==> config.mk <==
export PLATFORM = ihp-sg13g2
export DESIGN_NAME = divider_unit
export DESIGN_NICKNAME = d
export VERILOG_FILES = /design/src/rtl/divider_unit_pkg.sv /design/src/rtl/divider_unit.sv
export SDC_FILE = /design/constraint.sdc
export NUM_CORES = 1
export LEC_CHECK = 0
export BUFFER_PORTS_ARGS = -buffer_cell sg13g2_buf_2
export CAP_MARGIN = 25
export CORE_MARGIN = 20
export CORE_UTILIZATION = 58
export CTS_BUF_LIST = sg13g2_buf_8
export DETAILED_ROUTE_END_ITERATION = 12
export PLACE_DENSITY_LB_ADDON = 0.3
export SYNTH_ARGS = -nofsm -noshare
export SYNTH_HDL_FRONTEND = slang
export SYNTH_SLANG_ARGS = --single-unit
==> constraint.sdc <==
create_clock -name clk -period 4.25 [get_ports clk]
set_input_delay 0.85 -clock clk [delete_from_list [all_inputs] [get_ports clk]]
set_output_delay 0.85 -clock clk [all_outputs]
set_load 0.01 [all_outputs]
==> src/rtl/divider_unit_pkg.sv <==
// Shared CPU-wide definitions for the divider: operation and state encodings,
// datapath widths and the RV64 *W result-extension helper.
package divider_unit_pkg;

  localparam int XLEN = 64;
  localparam int WLEN = 32;

  typedef enum logic [1:0] {
    DIV  = 2'd0,
    DIVU = 2'd1,
    REM  = 2'd2,
    REMU = 2'd3
  } div_op_t;

  typedef enum logic [1:0] {
    IDLE = 2'd0,
    BUSY = 2'd1,
    DONE = 2'd2
  } div_state_t;

  // *W results are always sign-extended from bit 31, even for unsigned ops
  function automatic logic [XLEN-1:0] word_ext(input logic word, input logic [XLEN-1:0] x);
    logic [XLEN-1:0] r;
    if (word) begin
      r = {{(XLEN-WLEN){x[WLEN-1]}}, x[WLEN-1:0]};
    end else begin
      r = x;
    end
    return r;
  endfunction

endpackage

==> src/rtl/divider_unit.sv <==
// Iterative restoring radix-2 divider for DIV/DIVU/REM/REMU and their RV64 *W forms.
// Optional macro DIVIDER_FAST_SPECIAL_EN: divide-by-zero and signed overflow bypass BUSY.
module divider_unit
  import divider_unit_pkg::*;
(
  input  logic        clk,
  input  logic        rst_n,
  input  logic        in_valid,
  output logic        in_ready,
  input  logic [1:0]  op,
  input  logic        word,
  input  logic [63:0] a,
  input  logic [63:0] b,
  input  logic        flush,
  output logic        out_valid,
  input  logic        out_ready,
  output logic [63:0] result
);

  div_state_t  state_r, next_state_s;
  div_op_t     op_s;
  logic [6:0]  cnt_r;
  logic [63:0] rem_r, quo_r, dsr_r, spec_res_r, result_r;
  logic        word_r, is_rem_r, neg_q_r, neg_r_r, special_r, out_valid_r;

  logic        accept_s, last_s, fast_load_s;
  logic        is_signed_s, is_rem_s, a_neg_s, b_neg_s, div_zero_s, ovf_s;
  logic [63:0] a_ext_s, b_ext_s, a_mag_s, b_mag_s, ovf_min_s, spec_res_s;
  logic [64:0] rem_sh_s, trial_s;
  logic        ge_s;
  logic [63:0] rem_nx_s, quo_nx_s, q_mag_s, q_fix_s, r_fix_s, final_s;

  assign op_s      = div_op_t'(op);
  assign in_ready  = (state_r == IDLE) && !flush;
  assign out_valid = out_valid_r;
  assign result    = result_r;

  // Operand preparation: width selection, signs, magnitudes and special-case results
  always_comb begin
    is_signed_s = (op_s == DIV) || (op_s == REM);
    is_rem_s    = (op_s == REM) || (op_s == REMU);
    if (word) begin
      a_ext_s   = is_signed_s ? {{32{a[31]}}, a[31:0]} : {32'd0, a[31:0]};
      b_ext_s   = is_signed_s ? {{32{b[31]}}, b[31:0]} : {32'd0, b[31:0]};
      ovf_min_s = 64'hFFFF_FFFF_8000_0000;
    end else begin
      a_ext_s   = a;
      b_ext_s   = b;
      ovf_min_s = 64'h8000_0000_0000_0000;
    end
    a_neg_s    = is_signed_s && a_ext_s[63];
    b_neg_s    = is_signed_s && b_ext_s[63];
    a_mag_s    = a_neg_s ? (64'd0 - a_ext_s) : a_ext_s;
    b_mag_s    = b_neg_s ? (64'd0 - b_ext_s) : b_ext_s;
    div_zero_s = (b_ext_s == 64'd0);
    ovf_s      = is_signed_s && (a_ext_s == ovf_min_s) && (b_ext_s == 64'hFFFF_FFFF_FFFF_FFFF);
    if (div_zero_s) begin
      spec_res_s = is_rem_s ? word_ext(word, a) : 64'hFFFF_FFFF_FFFF_FFFF;
    end else begin
      spec_res_s = is_rem_s ? 64'd0 : word_ext(word, a);
    end
  end

  // One restoring step plus the sign fix-up of the value it would complete
  always_comb begin
    rem_sh_s = {rem_r, quo_r[63]};
    trial_s  = rem_sh_s - {1'b0, dsr_r};
    ge_s     = !trial_s[64];
    rem_nx_s = ge_s ? trial_s[63:0] : rem_sh_s[63:0];
    quo_nx_s = {quo_r[62:0], ge_s};
    q_mag_s  = word_r ? {32'd0, quo_nx_s[31:0]} : quo_nx_s;
    q_fix_s  = neg_q_r ? (64'd0 - q_mag_s) : q_mag_s;
    r_fix_s  = neg_r_r ? (64'd0 - rem_nx_s) : rem_nx_s;
    if (special_r) begin
      final_s = spec_res_r;
    end else begin
      final_s = word_ext(word_r, is_rem_r ? r_fix_s : q_fix_s);
    end
  end

  // Next-state and handshake decode
  always_comb begin
    next_state_s = state_r;
    accept_s     = 1'b0;
    last_s       = 1'b0;
    fast_load_s  = 1'b0;
    case (state_r)
      IDLE: begin
        if (flush) begin
          next_state_s = IDLE;
        end else if (in_valid) begin
          accept_s = 1'b1;
`ifdef DIVIDER_FAST_SPECIAL_EN
          if (div_zero_s || ovf_s) begin
            fast_load_s  = 1'b1;
            next_state_s = DONE;
          end else begin
            next_state_s = BUSY;
          end
`else
          next_state_s = BUSY;
`endif
        end else begin
          next_state_s = IDLE;
        end
      end
      BUSY: begin
        if (flush) begin
          next_state_s = IDLE;
        end else if (cnt_r == 7'd1) begin
          last_s       = 1'b1;
          next_state_s = DONE;
        end else begin
          next_state_s = BUSY;
        end
      end
      DONE: begin
        if (flush || out_ready) begin
          next_state_s = IDLE;
        end else begin
          next_state_s = DONE;
        end
      end
      default: next_state_s = IDLE;
    endcase
  end

  // State register and registered valid
  always_ff @(posedge clk or negedge rst_n) begin
    if (!rst_n) begin
      state_r     <= IDLE;
      out_valid_r <= 1'b0;
    end else begin
      state_r     <= next_state_s;
      out_valid_r <= (next_state_s == DONE);
    end
  end

  // Iteration datapath: load on accept, one quotient bit per BUSY cycle
  always_ff @(posedge clk or negedge rst_n) begin
    if (!rst_n) begin
      cnt_r      <= 7'd0;
      rem_r      <= 64'd0;
      quo_r      <= 64'd0;
      dsr_r      <= 64'd0;
      spec_res_r <= 64'd0;
      word_r     <= 1'b0;
      is_rem_r   <= 1'b0;
      neg_q_r    <= 1'b0;
      neg_r_r    <= 1'b0;
      special_r  <= 1'b0;
    end else if (accept_s) begin
      cnt_r      <= word ? 7'd32 : 7'd64;
      rem_r      <= 64'd0;
      quo_r      <= word ? {a_mag_s[31:0], 32'd0} : a_mag_s;
      dsr_r      <= word ? {32'd0, b_mag_s[31:0]} : b_mag_s;
      spec_res_r <= spec_res_s;
      word_r     <= word;
      is_rem_r   <= is_rem_s;
      neg_q_r    <= a_neg_s ^ b_neg_s;
      neg_r_r    <= a_neg_s;
      special_r  <= div_zero_s || ovf_s;
    end else if ((state_r == BUSY) && !flush) begin
      cnt_r <= cnt_r - 7'd1;
      rem_r <= rem_nx_s;
      quo_r <= quo_nx_s;
    end else begin
      cnt_r <= cnt_r;
      rem_r <= rem_r;
      quo_r <= quo_r;
    end
  end

  // Result register, written only when entering DONE
  always_ff @(posedge clk or negedge rst_n) begin
    if (!rst_n) begin
      result_r <= 64'd0;
    end else if (fast_load_s) begin
      result_r <= spec_res_s;
    end else if (last_s) begin
      result_r <= final_s;
    end else begin
      result_r <= result_r;
    end
  end

endmodule

==> impl_metrics.toml, run 1 <==
[detailed_routing]
routed_wl_mm = 134
drtAntennaViolNets = 0
dr.pass1.iters = 5
avgRoutedWirePerCell_um = 30.9
dr.first_iter.drc_count = 2385
drc = 0
routed_via_density = 6.92
route.vias.total = 29959

[power]
power_spent_charging_and_discharging_nets_mw = 7.03
powerDensity_nw_per_um2 = 315
clkPwrFrac_pct = 10.7
power.share.switching_pct = 40.8
leakage_power_nw = 2340
share_comb_of_total_power_pct = 51.5
part_of_the_total_power_dissipated_in_sequential_elements_pct = 37.8
ir_drop_mv = 12.6
p_int_mw = 10.2

[timing]
timing.final.hold_violations = 0
fin_skew_ps = 21.4
finalSetupViolCount = 0
layout_setup_ws_ps = 224
worst_pin_slew_ps = 791
achievable-frequency_mhz = 248
timing_max_transition_violations_final = 0
final_period_utilization_pct = 94.7
timing.max_slew.rel_slack_pct = 68.4
fanout_violations = 0
layout_min_cycle_time_ps = 4030

[clock_network]
clkLatencyLatePin_ps = 330
cts.sinks = 334
clk_path_buf_depth = 3
cts_hold_repair.buffers = 0
ctsHtreeMaxLevel = 3
cts-buffers-inserted = 52
cts.clk_slew.worst_paths_ps = 30
cts_tree = "done"
cts.root.buffer_cell = "sg13g2_buf_8"

[worst_setup_path]
setup.worst_path.start_class = "primary input"
slowest_stage = "sg13g2_or4_1"
critical_path.most_common_cell = "sg13g2_nor4_2"
max_stage_delay_ps = 260
timing.critical_path.arrival_ps = 4220
critical_path_peak_fanout = 8
setup.worst_path.end_class = "flop"
path_class = "primary input to flop"
crit_required_ps = 4440
worstPathCellList = "buf_2, or4_1, nor4_2, nand4_1, nor4_2, nand4_1, buf_4, nor4_2, nand3b_1, or3_1, nor4_2, nand3_1, or3_1, or4_1, or4_1, or3_1, nor2_2, buf_8, inv_8, nor2_2, buf_8, buf_1, nor2_1, o21ai_1"
critPathBufInv = 6
cpLargestDelayFamily = "simple AND/OR/NAND/NOR gates"

[synthesis]
top_cells_by_area_in_the_synthesized_netlist = "sg13g2_dfrbpq_1 (31%), sg13g2_o21ai_1 (10%), sg13g2_buf_1 (6.5%)"
syn_area_um2 = 52200
avg_synthesized_cell_area_um2 = 12.6
ys_types = 36
post_synth_inst_count = 4145
synth.top_cell.area_share_pct = 31.3
syn_nets = 4281
synth-seq-area-share_pct = 31.3
synth_compound_gate_area_share_pct = 20.2
synth_most_common_cell = "sg13g2_o21ai_1"
synth_xor_xnor_area_share_pct = 9.70
yosys-mux-area-fraction_pct = 1.32
yosysWarnings = 1
largest_family_of_logic_cells_by_synthesized_area = "simple AND/OR/NAND/NOR gates"
yosys.area.top_type = "sg13g2_dfrbpq_1"
synthSimpleGateAreaFrac_pct = 27.1
synth.cells.most_frequent = "sg13g2_o21ai_1 (579), sg13g2_buf_1 (469), sg13g2_nand2_1 (425)"
postSynthRegisterBits = 334
ys_dominant_reg_cell = "sg13g2_dfrbpq_1"

[cells_and_area]
stdcell_area_um2 = 54700
drive_above_1_share_pct = 7.80
core_util_final_pct = 61.9
nNetsFinal = 4460
insertedDiodeCount = 0
syn2layout_area_growth_pct = 4.70

[global_routing]
antenna_violations_before_repair = 0
global_route_wire_length_before_repair_mm = 199
global_route_congestion_overflow_total = 0
grt_start_max_net_pins = 9
global_route.usage.total_pct = 14.5
via_count_of_the_first_global_routing_pass = 28098

[floorplan]
row_count = 78
dieHeight_um = 340
die_area_um2 = 116000
chipWidth_um = 340
floorplan.io_pins = 202
initial_core_util_pct = 59.2
coreArea_um2 = 88300
tap-cell-count = 0

[placement]
post-place-ws_ps = -128
port_bufs = 201
globalplace.congestion = 0.562
placed_area_um2 = 53200
dp_hpwl_mm = 111

[min_path]
min_path_type = "flop to flop"

[run]
drv.max_cap_violation_count = 0

[status]
status = "completed"
-- flip-flops by register name, summed over array words and instances, names as in the netlist --
signal / count
neg_q_r: 1
out_valid: 1
state_r: 1
neg_r_r: 1
word_r: 1
rem_r: 64
result: 64
quo_r: 64
cnt_r: 7
spec_res_r: 64
is_rem_r: 1
dsr_r: 64
special_r: 1
-- stage by stage --
stage,std cells,total power [mW],hold WS (ps),TNS (ps)
floorplan,4145,12.6,260,-0.0222
global placement,4261,15.0,272,-39.7
detailed placement,4261,15.1,275,-3750
CTS,4323,17.0,285,0
global route,4332,18.2,294,-13.6
finish,4332,17.2,281,0
-- placed cells by master (no fill, tap or decap), types with 19 or more instances in the layout --
| cell type | count |
|---|---|
| sg13g2_buf_8 | 66 |
| sg13g2_nand2_1 | 424 |
| sg13g2_nor3_1 | 123 |
| sg13g2_inv_1 | 165 |
| sg13g2_a21oi_1 | 275 |
| sg13g2_nor2b_1 | 92 |
| sg13g2_a22oi_1 | 81 |
| sg13g2_nand4_1 | 61 |
| sg13g2_and2_1 | 78 |
| sg13g2_a21oi_2 | 22 |
| sg13g2_o21ai_1 | 579 |
| sg13g2_dfrbpq_1 | 334 |
| sg13g2_nor2_1 | 363 |
| sg13g2_a21o_1 | 52 |
| sg13g2_buf_1 | 446 |
| sg13g2_buf_2 | 214 |
| sg13g2_nand3_1 | 141 |
| sg13g2_xor2_1 | 128 |
| sg13g2_nor4_1 | 77 |
| sg13g2_mux2_1 | 38 |
| sg13g2_xnor2_1 | 221 |
| sg13g2_a221oi_1 | 67 |
| sg13g2_nand3b_1 | 19 |
| sg13g2_nand2b_1 | 105 |
| sg13g2_or3_1 | 33 |
| sg13g2_or2_1 | 50 |
| sg13g2_and3_1 | 21 |
-- repair_timing --
item / 4_1_cts / 5_1_grt
setup buffers: 0 / 9
endpoints found under the setup margin: 0 / 27
hold endpoints to repair: 0 / 0
gates resized for setup: 0 / 14
-- area by class of cell --
type | instances | area, um^2
sequential | 334 | 16400
timing repair buffer | 676 | 5490
multi-input combinational | 3097 | 30600
fill | 4910 | 33600
inverter | 163 | 900
clock buffer | 57 | 1340
clock inverter | 5 | 34.5
-- worst reg2reg max path, stage by stage, from the launching register on --
cell             delay [ps]
sg13g2_dfrbpq_1         260
sg13g2_nand2b_1         170
sg13g2_a21o_1           160
sg13g2_o21ai_1           90
sg13g2_a21oi_1          140
sg13g2_or4_1            230
sg13g2_o21ai_1          200
sg13g2_nand3_1          220
sg13g2_buf_1            160
sg13g2_a21oi_1          130
sg13g2_nor3_2           100
sg13g2_or3_1            220
sg13g2_buf_2            140
sg13g2_mux2_1           150
sg13g2_a221oi_1         140
sg13g2_and3_1           210
sg13g2_buf_1            150
sg13g2_buf_2            130
sg13g2_nand4_1          120
sg13g2_nand2_1           70
sg13g2_xnor2_1          150
sg13g2_a21oi_2          120
sg13g2_o21ai_1          190
sg13g2_o21ai_1           90
sg13g2_o21ai_1           90
-- routing by layer --
layer	up-vias	routed length (um)	GRT usage (%)
Metal1	14554	-	-
Metal4	72	11100	0.579
Metal5	-	600	0.0440
Metal2	13786	62700	35.1
Metal3	1547	59400	23.5
-- power by group through the flow --
| stage | Sequential [mW] | Clock (mW) | Combinational [mW] |
|---|---|---|---|
| floorplan | 5.94 | 0 | 6.69 |
| global placement | 6.52 | 0 | 8.47 |
| detailed placement | 6.53 | 0 | 8.59 |
| CTS | 6.49 | 1.83 | 8.64 |
| global route | 6.59 | 1.95 | 9.68 |
| finish | 6.50 | 1.84 | 8.86 |
-- cells by family (layout without fill, tap and decap cells) --
group / count (synthesis) / in the layout
AND/OR/NAND/NOR: 1634 / 1634
buffers and inverters: 714 / 901
flip-flops: 334 / 334
XOR/XNOR: 349 / 349
multiplexers: 38 / 38
AO/OA/AOI/OAI: 1076 / 1076
-- path summary, 6_finish.rpt --
kind	start	endpoint	slack, ps	depth (start not counted)
max reg2reg	rem_r[12]	result[40]	260	24
min reg2reg	result[46]	result[46]	280	2
min	result[46]	result[46]	280	2
max in group asynchronous	rst_n	quo_r[40]	2260	6
min in group asynchronous	rst_n	spec_res_r[14]	960	2
max	b[0]	spec_res_r[21]	220	24
No activity file was read; power rests on OpenSTA's default activity.
==> run 2, diff against run 1 <==
- ABC_AREA: not set -> 1
- CAP_MARGIN: 25 -> not set
- CORE_UTILIZATION: 58 -> 57
==> run 2 against run 1 <==
Effect of this change:
- the flow now finishes with violations (negative setup slack)
- hold slack improved by 9.3 ps
- total power shrank 2.0%
- combinational power down 2%
- clock power about the same
- global-route usage rose by 0.60 points
- cell count rose by 20%
- setup slack got worse by 1600 ps
- utilization increased by 9.0 points
- via count grew 9.1%
- critical endpoint is now dsr_r[29]
- largest power group unchanged
- highest routed layer unchanged
==> impl_metrics.toml, run 2 <==
[worst_setup_path]
setup.worst_path.end_class = "flop"
path_class = "primary input to flop"
max_stage_delay_ps = 170
slowest_stage = "sg13g2_xnor2_1"
timing.critical_path.arrival_ps = 5790
r2r_start = "dsr_r[1]"
critical_path_peak_fanout = 2
crit_required_ps = 4440
setup.worst_path.start_class = "primary input"
crit_start = "b[1]"
critical_path.most_common_cell = "sg13g2_buf_1"

[timing]
grt_setup_unrepaired = "true"
layout_min_cycle_time_ps = 5600
final_period_utilization_pct = 132
timing.max_slew.rel_slack_pct = 69.8
min_hold_slack_ps = 290
timing.setup.tns_ps = -114680
timing_max_transition_violations_final = 0
fanout_violations = 0
finalSetupViolCount = 155
timing.final.hold_violations = 0
fin_skew_ps = 14.2
layout_setup_ws_ps = -1350
achievable-frequency_mhz = 178
worst_pin_slew_ps = 757

[floorplan]
floorplan.io_pins = 202
die_area_um2 = 111000
row_count = 76
initial_core_util_pct = 58.1
tap-cell-count = 0
chipWidth_um = 332
coreArea_um2 = 84000
dieHeight_um = 332

[detailed_routing]
avgRoutedWirePerCell_um = 27.3
routed_wl_mm = 142
route.vias.total = 32693
dr.pass1.iters = 6
drtAntennaViolNets = 0
drc = 0
routed_via_density = 6.28
dr.first_iter.drc_count = 2801

[placement]
dp_hpwl_mm = 110
place_inst = 4890
globalplace.congestion = 0.593
placed_area_um2 = 54400
port_bufs = 201

[power]
leakage_power_nw = 1860
total_power_mw = 16.9
ir_drop_mv = 9.01
powerDensity_nw_per_um2 = 283

[global_routing]
globalRoutemetal3Util_pct = 25.9
global_route_congestion_overflow_total = 0
gr-max-usage-layer = "Metal2"
groute.layer.metal4.usage_pct = 0.656
grt_util_metal2_pct = 34.6
global_route.usage.total_pct = 15.1
global_route_wire_length_before_repair_mm = 198
via_count_of_the_first_global_routing_pass = 29208
grt_start_max_net_pins = 9
antenna_violations_before_repair = 0

[synthesis]
yosys.area.top_type = "sg13g2_dfrbpq_1"
ys_types = 37
synth.top_cell.area_share_pct = 33.6
avg_synthesized_cell_area_um2 = 11.6
synth-seq-area-share_pct = 33.6
top_cells_by_area_in_the_synthesized_netlist = "sg13g2_dfrbpq_1 (34%), sg13g2_nand2_1 (11%), sg13g2_o21ai_1 (9.8%)"
syn_nets = 4324
postSynthRegisterBits = 334
post_synth_inst_count = 4188
syn_area_um2 = 48800
yosysWarnings = 1
synth_most_common_cell = "sg13g2_nand2_1"
synth.cells.most_frequent = "sg13g2_nand2_1 (770), sg13g2_inv_1 (534), sg13g2_o21ai_1 (527)"
ys_dominant_reg_cell = "sg13g2_dfrbpq_1"

[cells_and_area]
post_layout_nonfiller_instances = 5206
insertedDiodeCount = 0
syn2layout_area_growth_pct = 22.1
final_common_cell = "sg13g2_buf_1"
layout.cells.most_common_list = "sg13g2_buf_1 (947), sg13g2_nand2_1 (620), sg13g2_inv_1 (527), sg13g2_o21ai_1 (527), sg13g2_nor2_1 (412)"
drive_above_1_share_pct = 13.6
nNetsFinal = 5336
stdcell_area_um2 = 59600

[clock_network]
clk_path_buf_depth = 3
cts.sinks = 334
cts.clk_slew.worst_paths_ps = 30
cts_tree = "done"
clkLatencyLatePin_ps = 320
ctsHtreeMaxLevel = 3
cts.root.buffer_cell = "sg13g2_buf_8"
cts-buffers-inserted = 51
cts_hold_repair.buffers = 0

[min_path]
timing.hold.worst.start = "rem_r[44]"
min_path_type = "flop to flop"

[status]
violations = "negative setup slack"
status = "finished with violations"

[run]
drv.max_cap_violation_count = 0
[run 2: through the flow]
step / worst slack, ps / util (%)
after detailed placement: -1290 / 64.8
after global routing: -1650 / 70.9
final: -1350 / 70.9
after CTS: -843 / 66.9
after global placement: -1070 / 64.8
after floorplan: -694 / -
[run 2: cell type report]
cell class,count,area [um^2]
clock buffer,57,1340
clock inverter,2,10.9
multi-input combinational,3010,27900
inverter,539,3020
fill,4212,24400
timing repair buffer,1264,10900
sequential,334,16400
[run 2: logic make-up (layout without fill, tap and decap cells)]
family / after synthesis / count (layout) / synth area share (%)
simple gates: 1813 / 1813 / 30.3
flops: 334 / 334 / 33.6
buf+inv: 844 / 1862 / 11.3
xor+xnor: 183 / 183 / 5.45
compound gates: 1014 / 1014 / 19.4
[run 2: power breakdown]
group,switching (mW),total (mW),internal [mW]
Sequential,0.500,6.28,5.78
Clock,0.868,1.86,0.989
Combinational,5.31,8.72,3.41
Total,6.68,16.9,10.2
[run 2: worst paths after layout]
kind	depth (start not counted)	slack, ps	endpoint
max in group asynchronous	5	2340	dsr_r[40]
min in group asynchronous	2	1060	quo_r[4]
max	66	-1350	dsr_r[29]
max reg2reg	56	-730	result[44]
min	2	290	rem_r[44]
min reg2reg	2	290	rem_r[44]
[run 2: metal layers]
| layer | part of all wire, % | routed length, um | vias to the layer above |
|---|---|---|---|
| Metal5 | 0.84 | 1190 | - |
| Metal4 | 10 | 14900 | 103 |
| Metal3 | 45 | 63900 | 1972 |
| Metal2 | 44 | 62100 | 14864 |
| Metal1 | - | - | 15754 |
[run 2: timing repair]
action / 4_1_cts / 5_1_grt
hold endpoints to repair: 0 / 0
gates resized for setup: 47 / 292
setup buffers: 33 / 234
pin swaps: 14 / 115
endpoints found under the setup margin: 145 / 167
cloned: 0 / 0
[run 2: worst max-delay path: cells and delay by family]
kind | cells | cell delay (ps)
AND/OR/NAND/NOR | 22 | 1760
buffers and inverters | 42 | 2910
XOR/XNOR | 1 | 170
AO/OA/AOI/OAI | 1 | 90
==> run 3, diff against run 2 <==
- CELL_PAD_IN_SITES_DETAIL_PLACEMENT: not set -> 1
- CELL_PAD_IN_SITES_GLOBAL_PLACEMENT: not set -> 1
- CORE_UTILIZATION: 57 -> 43
==> run 3 against run 2 <==
Effect of this change:
- the flow still finishes with violations (negative setup slack)
- sequential cell count unchanged
- non-clock buffer count increased by 110
- setup slack improved by 78 ps
- register-to-register slack got worse by 540 ps
- sequential power increased by 1%
- cell count increased by 2.2%
- clock-buffer cell count unchanged
==> impl_metrics.toml, run 3 (synthesis gave the netlist of run 2 again) <==
[detailed_routing]
wirelength_metal2_mm = 81.8
routed-wl-metal4_mm = 15.8
route.vias.total = 33753
routed_wl_mm = 178
routed_via_density = 6.34
dr.first_iter.drc_count = 2566
dr.pass1.iters = 5
drtAntennaViolNets = 0
avgRoutedWirePerCell_um = 33.4
drc = 0
routed-wl-metal3_mm = 79.8

[floorplan]
floorplan.io_pins = 202
die_area_um2 = 142000
row_count = 88
initial_core_util_pct = 43.6
tap-cell-count = 0
coreArea_um2 = 112000
chipWidth_um = 377
dieHeight_um = 377

[worst_setup_path]
max_stage_delay_ps = 150
setup.worst_path.end_class = "flop"
slowest_stage = "sg13g2_nand2b_2"
setup.worst_path.start_class = "primary input"
critical_path_peak_fanout = 6
crit_required_ps = 4460
path_class = "primary input to flop"
timing.critical_path.arrival_ps = 5740

[cells_and_area]
insertedDiodeCount = 0
layout.cells.most_common_list = "sg13g2_buf_1 (1,045), sg13g2_nand2_1 (675), sg13g2_inv_1 (532)"
final_common_cell = "sg13g2_buf_1"
drive_above_1_share_pct = 12.2
syn2layout_area_growth_pct = 22.3
num-fill-cells = 8773
post_layout_nonfiller_instances = 5321
nNetsFinal = 5447

[placement]
port_bufs = 201
dp_hpwl_mm = 132
globalplace.congestion = 0.563
post-place-ws_ps = -1180
place_inst = 4913

[timing]
timing.final.hold_violations = 0
achievable-frequency_mhz = 181
final_period_utilization_pct = 130
worst_pin_slew_ps = 534
timing.setup.tns_ps = -163530
timing_max_transition_violations_final = 0
timing.max_slew.rel_slack_pct = 78.7
min_hold_slack_ps = 287
fanout_violations = 0
grt_setup_unrepaired = "true"
finalSetupViolCount = 178
layout_min_cycle_time_ps = 5530
layout_setup_ws_ps = -1280
fin_skew_ps = 41.3

[power]
ir_drop_mv = 7.42
leakage_power_nw = 2920
powerDensity_nw_per_um2 = 300
total_power_mw = 17.9

[clock_network]
cts.root.buffer_cell = "sg13g2_buf_8"
cts-buffers-inserted = 52
clk_path_buf_depth = 3
cts.sinks = 334
ctsHtreeMaxLevel = 3
clkLatencyLatePin_ps = 360
cts_hold_repair.buffers = 0
cts_tree = "done"
cts.clk_slew.worst_paths_ps = 30

[min_path]
min_path_type = "flop to flop"

[global_routing]
global_route_congestion_overflow_total = 0
via_count_of_the_first_global_routing_pass = 32808
global_route.usage.total_pct = 15.3
global_route_wire_length_before_repair_mm = 250
antenna_violations_before_repair = 0
grt_start_max_net_pins = 9

[run]
drv.max_cap_violation_count = 0

[status]
violations = "negative setup slack"
status = "finished with violations"
[run 3: area by class of cell]
| class | count | area (um^2) | share of cell area [%] |
|---|---|---|---|
| Timing Repair Buffer | 1374 | 11300 | 19.0 |
| Multi-Input combinational cell | 3010 | 27600 | 46.3 |
| Clock inverter | 7 | 43.5 | 0.0730 |
| Sequential cell | 334 | 16400 | 27.4 |
| Inverter | 539 | 3000 | 5.03 |
| Clock buffer | 57 | 1340 | 2.25 |
[run 3: metal layers]
| metal | up-vias | share of wire (%) | GRT usage, % |
|---|---|---|---|
| Metal5 | - | 0.14 | 0 |
| Metal4 | 41 | 8.9 | 1.31 |
| Metal3 | 1692 | 45 | 25.2 |
| Metal2 | 16048 | 46 | 35.8 |
| Metal1 | 15972 | - | - |
[run 3: what timing repair did]
action                     CTS  global route
resized for setup          119           115
pin swaps                   43            77
hold endpoints to repair     0             0
setup endpoints to repair  148           195
setup buffers              279           140
[run 3: stage by stage]
| step | utilization, % | instance area (um^2) |
|---|---|---|
| 6_report | 53.3 | 59700 |
| 5_1_grt | 53.3 | 59700 |
| 4_1_cts | 52.3 | 58600 |
| 3_5_place_dp | 48.9 | 54700 |
| 3_3_place_gp | 48.9 | 54700 |
| 2_1_floorplan | - | 48900 |
[run 3: power by group]
group	switching, mW	internal [mW]
registers	0.587	5.78
logic	5.94	3.65
clock network	0.970	0.995
[run 3: final timing paths]
check                      slack, ps     start  cells past startpoint              to
max in group asynchronous       2280     rst_n                      5       dsr_r[26]
min in group asynchronous        770     rst_n                      1  spec_res_r[16]
max reg2reg                    -1270  rem_r[0]                     57      result[44]
min reg2reg                      290  cnt_r[4]                      1        cnt_r[4]
min                              290  cnt_r[4]                      1        cnt_r[4]
max                            -1280      b[2]                     57  spec_res_r[57]
[run 3: worst max-delay path: cells and delay by family]
kind	cells	cell delay, ps
AND/OR/NAND/NOR	44	3810
AO/OA/AOI/OAI	4	380
buffers and inverters	9	670
